[src/rtl/cond_pkg.sv]
// Shared definitions for the conditional-execution unit and the decoder.
// Holds the ARM condition-code enum and the bit positions of each status flag.
package cond_pkg;

    typedef enum logic [3:0] {
        COND_EQ = 4'd0,
        COND_NE = 4'd1,
        COND_CS = 4'd2,
        COND_CC = 4'd3,
        COND_MI = 4'd4,
        COND_PL = 4'd5,
        COND_VS = 4'd6,
        COND_VC = 4'd7,
        COND_HI = 4'd8,
        COND_LS = 4'd9,
        COND_GE = 4'd10,
        COND_LT = 4'd11,
        COND_GT = 4'd12,
        COND_LE = 4'd13,
        COND_AL = 4'd14,
        COND_NV = 4'd15
    } cond_t;

    // Bit positions inside the 5-bit {Q,N,Z,C,V} status word. The low four
    // indices also apply to a bare 4-bit {N,Z,C,V} vector.
    localparam int FLG_Q = 4;
    localparam int FLG_N = 3;
    localparam int FLG_Z = 2;
    localparam int FLG_C = 1;
    localparam int FLG_V = 0;

endpackage

[src/rtl/cond_check.sv]
// Combinational condition evaluator: decides whether a 4-bit ARM condition
// code passes against a {N,Z,C,V} flag vector. Shared with the decoder.
module cond_check (
    input  logic [3:0] cond,
    input  logic [3:0] nzcv,
    output logic       pass
);
    import cond_pkg::*;

    logic n_flag;
    logic z_flag;
    logic c_flag;
    logic v_flag;

    assign n_flag = nzcv[FLG_N];
    assign z_flag = nzcv[FLG_Z];
    assign c_flag = nzcv[FLG_C];
    assign v_flag = nzcv[FLG_V];

    // Map each condition code onto its flag expression; NV never passes.
    always_comb begin
        pass = 1'b0;
        case (cond)
            COND_EQ: pass = z_flag;
            COND_NE: pass = ~z_flag;
            COND_CS: pass = c_flag;
            COND_CC: pass = ~c_flag;
            COND_MI: pass = n_flag;
            COND_PL: pass = ~n_flag;
            COND_VS: pass = v_flag;
            COND_VC: pass = ~v_flag;
            COND_HI: pass = c_flag & ~z_flag;
            COND_LS: pass = ~c_flag | z_flag;
            COND_GE: pass = (n_flag == v_flag);
            COND_LT: pass = (n_flag != v_flag);
            COND_GT: pass = ~z_flag & (n_flag == v_flag);
            COND_LE: pass = z_flag | (n_flag != v_flag);
            COND_AL: pass = 1'b1;
            default: pass = 1'b0;
        endcase
    end

endmodule

[src/rtl/cond_logic.sv]
// Conditional-execution unit: owns the {Q,N,Z,C,V} status register, gates the
// decoder's write/branch requests with the evaluated condition, and counts
// executed and skipped instructions for debug.
// Optional feature macro: COND_STICKY_Q_EN enables the sticky-overflow Q bit;
// without it flags[4] is held at 0 and q_clear is ignored.
module cond_logic #(
    parameter int CNT_W = 16
) (
    input  logic             clk,
    input  logic             rst,
    input  logic             instr_valid,
    input  logic [3:0]       cond,
    input  logic [3:0]       alu_flags,
    input  logic [1:0]       flag_write,
    input  logic             pc_s,
    input  logic             reg_w,
    input  logic             mem_w,
    input  logic             no_write,
    input  logic             q_clear,
    output logic [4:0]       flags,
    output logic             cond_ex,
    output logic             pc_src,
    output logic             reg_write,
    output logic             mem_write,
    output logic [CNT_W-1:0] exec_count,
    output logic [CNT_W-1:0] skip_count
);
    import cond_pkg::*;

    logic [4:0]       flags_q;
    logic [4:0]       flags_d;
    logic [CNT_W-1:0] exec_count_q;
    logic [CNT_W-1:0] exec_count_d;
    logic [CNT_W-1:0] skip_count_q;
    logic [CNT_W-1:0] skip_count_d;
    logic             cond_pass;

    // Conditions are always judged against the registered flags, so an
    // instruction that also writes flags sees the old values.
    cond_check u_cond_check (
        .cond (cond),
        .nzcv (flags_q[3:0]),
        .pass (cond_pass)
    );

    assign cond_ex    = instr_valid & cond_pass;
    assign pc_src     = pc_s & cond_ex;
    assign reg_write  = reg_w & cond_ex & ~no_write;
    assign mem_write  = mem_w & cond_ex;
    assign flags      = flags_q;
    assign exec_count = exec_count_q;
    assign skip_count = skip_count_q;

`ifndef COND_STICKY_Q_EN
    logic unused_q_clear;
    assign unused_q_clear = q_clear;
`endif

    // Next flag value: N,Z and C,V load independently; Q is sticky when enabled.
    always_comb begin
        flags_d = flags_q;
        if (cond_ex & flag_write[1]) begin
            flags_d[FLG_N] = alu_flags[3];
            flags_d[FLG_Z] = alu_flags[2];
        end
        if (cond_ex & flag_write[0]) begin
            flags_d[FLG_C] = alu_flags[1];
            flags_d[FLG_V] = alu_flags[0];
        end
`ifdef COND_STICKY_Q_EN
        if (cond_ex & flag_write[0] & alu_flags[0]) begin
            flags_d[FLG_Q] = 1'b1;
        end else if (instr_valid & q_clear) begin
            flags_d[FLG_Q] = 1'b0;
        end
`else
        flags_d[FLG_Q] = 1'b0;
`endif
    end

    // Next counter values: each valid instruction bumps exactly one counter.
    always_comb begin
        exec_count_d = exec_count_q;
        skip_count_d = skip_count_q;
        if (instr_valid) begin
            if (cond_ex) begin
                exec_count_d = exec_count_q + CNT_W'(1);
            end else begin
                skip_count_d = skip_count_q + CNT_W'(1);
            end
        end
    end

    // State registers; reset overrides any update in the same cycle.
    always_ff @(posedge clk) begin
        if (rst) begin
            flags_q      <= 5'b0;
            exec_count_q <= '0;
            skip_count_q <= '0;
        end else begin
            flags_q      <= flags_d;
            exec_count_q <= exec_count_d;
            skip_count_q <= skip_count_d;
        end
    end

endmodule

[config.mk]
export PLATFORM = ihp-sg13g2
export DESIGN_NAME = cond_logic
export DESIGN_NICKNAME = d
export VERILOG_FILES = /design/src/rtl/cond_pkg.sv /design/src/rtl/cond_check.sv /design/src/rtl/cond_logic.sv
export SDC_FILE = /design/constraint.sdc
export NUM_CORES = 1
export LEC_CHECK = 0
export ABC_CLOCK_PERIOD_IN_PS = 2150
export CORE_MARGIN = 25
export CORE_UTILIZATION = 43
export CTS_CLUSTER_SIZE = 7
export DETAILED_ROUTE_END_ITERATION = 10
export DONT_BUFFER_PORTS = 1
export PLACE_DENSITY = 0.59
export RECOVER_POWER = 100
export SLEW_MARGIN = 25
export SYNTH_ARGS = -nofsm -noshare
export SYNTH_HDL_FRONTEND = slang
export SYNTH_SLANG_ARGS = --single-unit
export TNS_END_PERCENT = 5
[constraint.sdc]
create_clock -name clk -period 2.15 [get_ports clk]
set_input_delay 0.645 -clock clk [delete_from_list [all_inputs] [get_ports clk]]
set_output_delay 0.645 -clock clk [all_outputs]
set_load 0.05 [all_outputs]
==> impl_results.md, run 1 <==
- Simple-Gate Fraction of Synth Area: 0.269
- Overflow after GRT: 0
- CP startpoint kind: primary input
- Post-synthesis cell area: 3820 um^2
- Placer Congestion: 0.550
- Area grow syn2layout: 13.5%
- Via density: 5.87
- Core area: 8490 um^2
- Synth area leaders: dfrbpq_1 (46%), a21oi_1 (8.3%), o21ai_1 (8.1%)
- CTS buffer count: 9
- Io pins: 59
- First-pass GRT wire length: 12.2 mm
- Hold Crit Start: flags[2]
- Synth Instances: 244
- Initial cell density of the core: 0.449
- Max IR drop VDD: 0.00527 V
- NumNets Final: 321
- Top cells by count, synth: dfrbpq_1 (36), a21oi_1 (35), o21ai_1 (34)
- Max stage delay on crit path: 210 ps
- Maxcap violations: 0
- Worst r2r src: flags[3]
- Placed wire-length estimate: 5.98 mm
- Sequential-to-total area share from yosys stat: 0.462
- Total number of vias: 1,791
- Initial drt markers: 115
- Syn avg cell area: 15.6 um^2
- Worst-margin pin slew: 339 ps
- Hold WS: 351 ps
- Leakage: 270 nW
- Worst skew pair latency: 220 ps
- Critical path cell sequence: mux4_1 -> xnor2_1 -> nand2b_1 -> nand4_1 -> buf_2 -> inv_2 -> and2_2
- Worst-path clk slew: 40 ps
- Drt wl/cell: 25.5 um
- Total track usage: 0.0519
- Compound-Gate Fraction of Synth Area: 0.174
- Crit path arrival time: 1450 ps
- CTS sink cnt: 36
- Yosys cell types: 30
- Share of cells above drive strength 1: 0.0590
- Ys flop type: dfrbpq_1
- Port bufs: 0
- Vias in the first global route: 1,795
- DRC Markers: 0
- Die height: 144 um
- Peak Freq: 0.477 GHz
- CP max FO: 4
- Largest net degree at the start of global routing: 37
- Count leader, synth: dfrbpq_1
- Worst hold path type: flip-flop to flip-flop
- Die width: 144 um
- Slew HR: 0.865
- Clock buffer depth: 2
- Pre-antenna DRT Iters: 6
- Hold Violations, Final: 0
- Pwr dens: 313 nW/um^2
- Count of pins over their slew limit: 0
- Overall Power: 0.00136 W
- Worst EP required: 1500 ps
- WL final: 7.76 mm
- FF+latch count, synth: 36
- Xor and xnor area share after synthesis: 0.0190
- Std-Cell Rows: 24
- Fill count: 509
- Mux cell area share after synthesis: 0.0147
- Root Buffer: buf_4
- Worst setup EP type: output port
- Antenna Nets Post-Route: 0
- CTS tree: done
- Worst path bufs/invs: 2
- Area of the die: 20,800 um^2
- Slowest-stage cell, CP: mux4_1
- Family with the most delay on the worst path: simple AND/OR/NAND/NOR gates
- Max-fanout violation count: 0
- WS Path Type: primary input to output port
- Largest family of logic cells by synthesized area: simple AND/OR/NAND/NOR gates
- Syn. warnings: 1
- Top cell type by total area after synthesis: dfrbpq_1
- R2r setup slk: 440 ps
- Htree depth: 3
- Crit share post-route: 0.974
- Status: completed
- RSZ-0062 raised after global routing: yes
- Well Taps: 0
- Final number of setup-violating endpoints: 0
- Crit. Startpoint: cond[1]
- Synth top area share: 0.462
- Antenna cell count: 0
- Clock skew: 4.08 ps
- Min Tclk post-route: 2090 ps
- Initial antenna violation count: 0
## per-layer routing
layer | wire, um | GRT usage | vias to the layer above | part of all wire
Metal1 | - | - | 990 | -
Metal2 | 4160 | 0.127 | 789 | 0.54
Metal3 | 3580 | 0.0851 | 12 | 0.46
Metal4 | 16 | 0 | 0 | 0.0021
Metal5 | 0 | 0 | - | 0
## power breakdown
part | internal [W] | total, W | switching, W
Combinational | 0.0000332 | 0.000110 | 0.0000764
Sequential | 0.000917 | 0.000928 | 0.0000109
Clock | 0.000159 | 0.000319 | 0.000160
Total | 0.00111 | 0.00136 | 0.000247
## worst paths after layout
kind | to | cells past startpoint
setup / recovery | pc_src | 7
hold / removal | flags[2] | 2
setup reg to reg | exec_count[14] | 11
hold reg to reg | flags[2] | 2
## cell type report
cell class / count / area [um^2] / area share
multi-input cells: 175 / 1830 / 0.423
inverters: 17 / 94.3 / 0.0218
clock inverters: 4 / 21.8 / 0.00503
flip-flops and latches: 36 / 1760 / 0.407
repair buffers: 27 / 221 / 0.0511
clock buffers: 9 / 131 / 0.0302
tie cells: 37 / 269 / 0.0620
## cell families after synthesis
kind of cell              count (synthesis)
and+or+nand+nor                          96
AOI/OAI and AO/OA                        72
DFF                                      36
buffers and inverters                    31
xor gates and xnor gates                  5
muxes                                     2
other                                     2
## cells in the final DEF, fill, tap and decap left out
cell and instances:
a21o_1 3, nand2b_1 1, nor2b_1 1, mux4_1 1
nand2_1 18, inv_1 20, and4_2 1, xnor2_1 4
nor3_1 2, and3_1 6, a21oi_1 35, nand3b_1 11
o21ai_1 34, buf_1 24, and2_1 2, nand3_1 14
nor2_1 3, or4_1 1, inv_2 1, and4_1 4
nor4_2 1, buf_8 1, mux2_1 1, or3_1 19
nand4_1 9, buf_4 10, tiehi 36, tielo 1
nor3_2 1, and2_2 2, xor2_1 1, dfrbpq_1 36
buf_2 1
## metrics by stage
stage / utilization / instance area (um^2) / cells / worst slack, ps / setup TNS [ps]
global placement: 0.492 / 4180 / 290 / 26.9 / 0
floorplan: - / 4110 / 279 / -60.1 / -166
global route: 0.510 / 4330 / 305 / -2.99 / -2.99
finish: 0.510 / 4330 / 305 / 55.7 / 0
CTS: 0.510 / 4330 / 303 / 22.9 / 0
detailed placement: 0.492 / 4180 / 290 / 32.4 / 0
## tightest hold or removal path, cell delays in order (launching register included)
cell and delay (ps):
dfrbpq_1 210, o21ai_1 60, a21oi_1 60
## flip-flops by register name, indices dropped and copies added (netlist names)
| signal | flops |
|---|---|
| exec_count | 16 |
| skip_count | 16 |
| flags | 4 |
## what timing repair did
item	in CTS	in global routing
setup endpoints to repair	0	3
hold buffers	0	0
setup buffers	0	2
resized for setup	0	0
(Power assumes the default switching activity.)
==> run 2, diff against run 1 <==
--- a/config.mk
+++ b/config.mk
@@ -5,13 +5,13 @@
 export SDC_FILE = /design/constraint.sdc
 export NUM_CORES = 1
 export LEC_CHECK = 0
-export ABC_CLOCK_PERIOD_IN_PS = 2150
+export ABC_CLOCK_PERIOD_IN_PS = 2630
 export CORE_MARGIN = 25
 export CORE_UTILIZATION = 43
 export CTS_CLUSTER_SIZE = 7
 export DETAILED_ROUTE_END_ITERATION = 10
 export DONT_BUFFER_PORTS = 1
-export PLACE_DENSITY = 0.59
+export PLACE_DENSITY = 0.57
 export RECOVER_POWER = 100
 export SLEW_MARGIN = 25
 export SYNTH_ARGS = -nofsm -noshare
==> constraint.sdc (replaced) <==
create_clock -name clk -period 2.63 [get_ports clk]
set_input_delay 0.789 -clock clk [delete_from_list [all_inputs] [get_ports clk]]
set_output_delay 0.789 -clock clk [all_outputs]
set_load 0.05 [all_outputs]
==> impl_results.md, run 2 (synthesized netlist as in run 1, its figures left out) <==
- CP max FO: 4
- Crit share post-route: 0.942
- CP startpoint kind: primary input
- WL final: 7.30 mm
- Std-Cell Rows: 24
- Register Area: 1760 um^2
- Pwr dens: 259 nW/um^2
- CTS sink cnt: 36
- Placed cell area: 4120 um^2
- First-pass GRT wire length: 12.1 mm
- Fill count: 500
- DRC Markers: 0
- Hold Violations, Final: 0
- Setup slack after layout: 152 ps
- Slowest-stage cell, CP: nand4_1
- RSZ-0062 raised after global routing: no
- Setup Slack @ Placement: 164 ps
- Drt wl/cell: 24.8 um
- CTS tree: done
- Metal2 Routed Length: 3.82 mm
- Worst-path clk slew: 40 ps
- Htree depth: 3
- WS Path Type: primary input to output port
- Root Buffer: buf_4
- Die width: 144 um
- Worst-margin pin slew: 337 ps
- Share of cells above drive strength 1: 0.0578
- Worst EP required: 1840 ps
- Maxcap violations: 0
- Final Cell Area: 4260 um^2
- Max stage delay on crit path: 230 ps
- Final Instance Count excl. Fillers: 294
- Setup tns final: 0 ps
- Count of pins over their slew limit: 0
- Peak Freq: 0.404 GHz
- Via density: 5.97
- Area of the die: 20,800 um^2
- Area grow syn2layout: 11.7%
- Die height: 144 um
- Antenna Nets Post-Route: 0
- Cells after DPL: 281
- Multi-input gate area: 1830 um^2
- Family with the most delay on the worst path: simple AND/OR/NAND/NOR gates
- Critical path cell sequence: mux4_1 -> xnor2_1 -> nand2b_1 -> nand4_1 -> inv_2 -> and2_1 -> buf_4
- Initial antenna violation count: 0
- Min Tclk post-route: 2480 ps
- Antenna cell count: 0
- Io pins: 59
- Clock buffer depth: 2
- Max IR drop VDD: 0.00159 V
- Hold_buf cts: 0
- Placed wire-length estimate: 5.61 mm
- Leakage: 278 nW
- NumNets Final: 310
- Clock skew: 2.63 ps
- Routed length on Metal3: 3.40 mm
- Worst hold path type: flip-flop to flip-flop
- Metal4 wire len: 72 um
- CTS buffer count: 9
- Crit path arrival time: 1690 ps
- Well Taps: 0
- Final number of setup-violating endpoints: 0
- Largest net degree at the start of global routing: 37
- Status: completed
- Initial cell density of the core: 0.449
- Worst path bufs/invs: 2
- Worst skew pair latency: 220 ps
- Max-fanout violation count: 0
- Overflow after GRT: 0
- Port bufs: 0
- Worst setup EP type: output port
- Post-CTS setup buffers: 0
- Initial drt markers: 104
- Placer Congestion: 0.507
- Vias in the first global route: 1,825
- Core area: 8490 um^2
- Post-CTS resize count: 0
- Commonest cells after routing, fill and taps aside: dfrbpq_1 (36), tiehi (36), a21oi_1 (35)
- Slew HR: 0.865
- Pre-antenna DRT Iters: 4
- Total track usage: 0.0506
- Utilization after layout: 0.502
- Total number of vias: 1,755
run 2: cell types whose count changed in the layout (fill, tap and decap cells not counted), sizes merged:
cell  previous run  this run
buf             36        25
run 2: where the power goes:
part | switching [W] | internal (W)
logic | 0.0000525 | 0.0000253
clock network | 0.000128 | 0.000130
registers | 0.0000170 | 0.000750
total | 0.000197 | 0.000905
run 2: area by class of cell:
cell class	instances	share of cell area
clock buffers	9	0.0306
multi-input cells	175	0.429
repair buffers	16	0.0370
clock inverters	4	0.00511
tie cells	37	0.0630
flip-flops and latches	36	0.414
inverters	17	0.0221
run 2: tightest hold or removal path, stage by stage, from the launching register on:
cell and delay, ps:
dfrbpq_1 190, and4_2 110, nand3b_1 50, a21oi_1 60
run 2: metal layers:
metal,track usage,up-vias,share of wire
Metal1,-,964,-
Metal4,0,0,0.0099
Metal3,0.0837,10,0.47
Metal2,0.123,781,0.52
Metal5,0,-,0
run 2: final timing paths:
kind / startpoint / to / slack [ps] / depth (start not counted)
setup / recovery: cond[1] / mem_write / 150 / 7
hold reg to reg: exec_count[0] / exec_count[4] / 440 / 3
hold / removal: exec_count[0] / exec_count[4] / 440 / 3
setup reg to reg: flags[3] / exec_count[2] / 740 / 9
run 2: metrics by stage:
stage / hold WS [ps] / power (W)
6_report: 445 / 0.00110
5_1_grt: 475 / 0.00115
4_1_cts: 450 / 0.00112
3_5_place_dp: 425 / 0.000855
3_3_place_gp: 422 / 0.000854
2_1_floorplan: 442 / 0.000840
==> run 3, diff against run 2 <==
--- a/config.mk
+++ b/config.mk
@@ -5,6 +5,7 @@
 export SDC_FILE = /design/constraint.sdc
 export NUM_CORES = 1
 export LEC_CHECK = 0
+export ABC_AREA = 1
 export ABC_CLOCK_PERIOD_IN_PS = 2630
 export CORE_MARGIN = 25
 export CORE_UTILIZATION = 43
==> impl_results.md, run 3 <==
- Initial cell density of the core: 0.454
- Sequential-to-total area share from yosys stat: 0.493
- Setup Slack @ Placement: 168 ps
- Worst hold path type: flip-flop to flip-flop
- Synth area leaders: dfrbpq_1 (49%), nand2_1 (7.3%), nor2_1 (7.1%)
- Max-fanout violation count: 0
- Count leader, synth: inv_1
- Largest family of logic cells by synthesized area: simple AND/OR/NAND/NOR gates
- Status: completed
- Top cell type by total area after synthesis: dfrbpq_1
- R2r setup slk: 650 ps
- Via density: 5.16
- WS Path Type: primary input to output port
- Ys flop type: dfrbpq_1
- Io pins: 59
- CP startpoint kind: primary input
- Antenna Nets Post-Route: 0
- WL final: 6.60 mm
- CP max FO: 5
- Busiest grt layer: Metal2
- RSZ-0062 raised after global routing: no
- Crit share post-route: 0.928
- Total number of vias: 1,574
- Die height: 141 um
- Setup tns final: 0 ps
- Area of the die: 19,900 um^2
- Worst EP required: 1840 ps
- Worst r2r src: flags[0]
- Fill count: 500
- Worst-path clk slew: 40 ps
- Multi-input gate area: 1460 um^2
- Largest net degree at the start of global routing: 23
- Die width: 141 um
- Post-CTS resize count: 0
- Overall Power: 0.00108 W
- Drt wl/cell: 21.6 um
- Hold Violations, Final: 0
- Synth top area share: 0.493
- Slowest-stage cell, CP: buf_2
- Crit path to: pc_src
- Cell with the most instances on the worst path: nand2_1
- Post-CTS setup buffers: 0
- Register Area: 1760 um^2
- Min Tclk post-route: 2440 ps
- Root Buffer: buf_4
- Overflow after GRT: 0
- Share of cells above drive strength 1: 0.0557
- Final number of setup-violating endpoints: 0
- Port bufs: 0
- R2R Path End: exec_count[14]
- Synth Instances: 255
- GR Layer Usage Metal2: 0.121
- First-pass GRT wire length: 10.2 mm
- Worst skew pair latency: 220 ps
- Clock buffer depth: 2
- Clock skew: 2.67 ps
- Htree depth: 3
- Crit. Startpoint: cond[1]
- Setup slack after layout: 190 ps
- Cells after DPL: 292
- Metal3 track demand over resource: 0.0762
- Post-synthesis cell area: 3580 um^2
- Std-Cell Rows: 23
- Initial antenna violation count: 0
- Slew HR: 0.798
- Utilization after layout: 0.500
- Syn. warnings: 1
- Critical path cell sequence: inv_1 -> nand2_1 -> nand3_1 -> nand2_1 -> nand2_1 -> nand2_1 -> nand2_1 -> nand2_1 -> nand2_2 -> nand2_1 -> nor2b_1 -> buf_2
- FF+latch count, synth: 36
- Placer Congestion: 0.539
- DRC Markers: 0
- CTS tree: done
- Xor and xnor area share after synthesis: 0.00811
- Initial drt markers: 90
- Total track usage: 0.0480
- Hold_buf cts: 0
- NumNets Final: 321
- CTS buffer count: 9
- CTS sink cnt: 36
- Maxcap violations: 0
- Crit path arrival time: 1650 ps
- Metal4 Resource Use GR: 0
- Core area: 7890 um^2
- Pwr dens: 274 nW/um^2
- Final Instance Count excl. Fillers: 305
- Antenna cell count: 0
- Hold Crit Start: skip_count[15]
- R2R cell count: 14
- Commonest non-fill, non-tap cell in the layout: inv_1
- Worst-margin pin slew: 506 ps
- Syn avg cell area: 14.0 um^2
- Top cells by count, synth: inv_1 (40), dfrbpq_1 (36), nand2_1 (36)
- Mux cell area share after synthesis: 0
- Commonest cells after routing, fill and taps aside: inv_1 (45), nand2_1 (37), nor2_1 (37)
- Vias in the first global route: 1,573
- Count of pins over their slew limit: 0
- Max IR drop VDD: 0.00179 V
- Simple-Gate Fraction of Synth Area: 0.353
- Leakage: 250 nW
- Well Taps: 0
- Yosys cell types: 26
- Peak Freq: 0.410 GHz
- Compound-Gate Fraction of Synth Area: 0.0623
- Max stage delay on crit path: 160 ps
- Pre-antenna DRT Iters: 4
- Area grow syn2layout: 10.1%
- Placed wire-length estimate: 5.45 mm
- Worst setup EP type: output port
==> run 3: changes by cell type in the layout (fill, tap and decap cells not counted), moves of 19 or more <==
cell | before | now
or3_1 | 19 | 0
nor2_1 | 3 | 37
inv_1 | 20 | 45
o21ai_1 | 34 | 8
nand2_1 | 18 | 37
a21oi_1 | 35 | 16
nor3_1 | 2 | 29
==> run 3: report_power, final <==
| part | switching (W) | internal [W] |
|---|---|---|
| Combinational | 0.0000421 | 0.0000164 |
| Clock | 0.000125 | 0.000130 |
| Sequential | 0.0000178 | 0.000750 |
| Total | 0.000185 | 0.000896 |
==> run 3: routing by layer <==
metal / wire, um / vias to the layer above
Metal5: 0 / -
Metal4: 7 / 0
Metal2: 3560 / 658
Metal1: - / 912
Metal3: 3040 / 4
==> run 3: metrics by stage <==
| stage | instance area (um^2) | hold WS (ps) |
|---|---|---|
| after floorplan | 3840 | 419 |
| after global placement | 3860 | 444 |
| after detailed placement | 3860 | 447 |
| after CTS | 4020 | 459 |
| after global routing | 3940 | 479 |
| final | 3940 | 451 |
==> run 3: worst min path at each step <==
stage | endpoint | slack, ps | cells past startpoint
2_1_floorplan | skip_count[15] | 420 | 2
3_3_place_gp | skip_count[15] | 440 | 2
6_report | skip_count[15] | 450 | 2
3_5_place_dp | skip_count[15] | 450 | 2
5_1_grt | skip_count[15] | 480 | 2
4_1_cts | skip_count[15] | 460 | 2
==> run 3: kinds of logic (layout without fill, tap and decap cells) <==
| group | after synthesis | after routing |
|---|---|---|
| compound gates | 24 | 24 |
| other cells | 2 | 37 |
| xor+xnor | 2 | 2 |
| buf+inv | 47 | 62 |
| simple gates | 144 | 144 |
| flops | 36 | 36 |
==> run 3: area by class of cell <==
type,instances,share of cell area
Sequential cell,36,0.447
Timing Repair Buffer,8,0.0198
Multi-Input combinational cell,170,0.370
Clock inverter,4,0.00552
Tie cell,37,0.0681
Clock buffer,9,0.0331
Inverter,41,0.0566
==> run 3: critical path: cells and delay by family <==
kind	cells	cell delay, ps
and+or+nand+nor	10	660
buffers and inverters	2	210
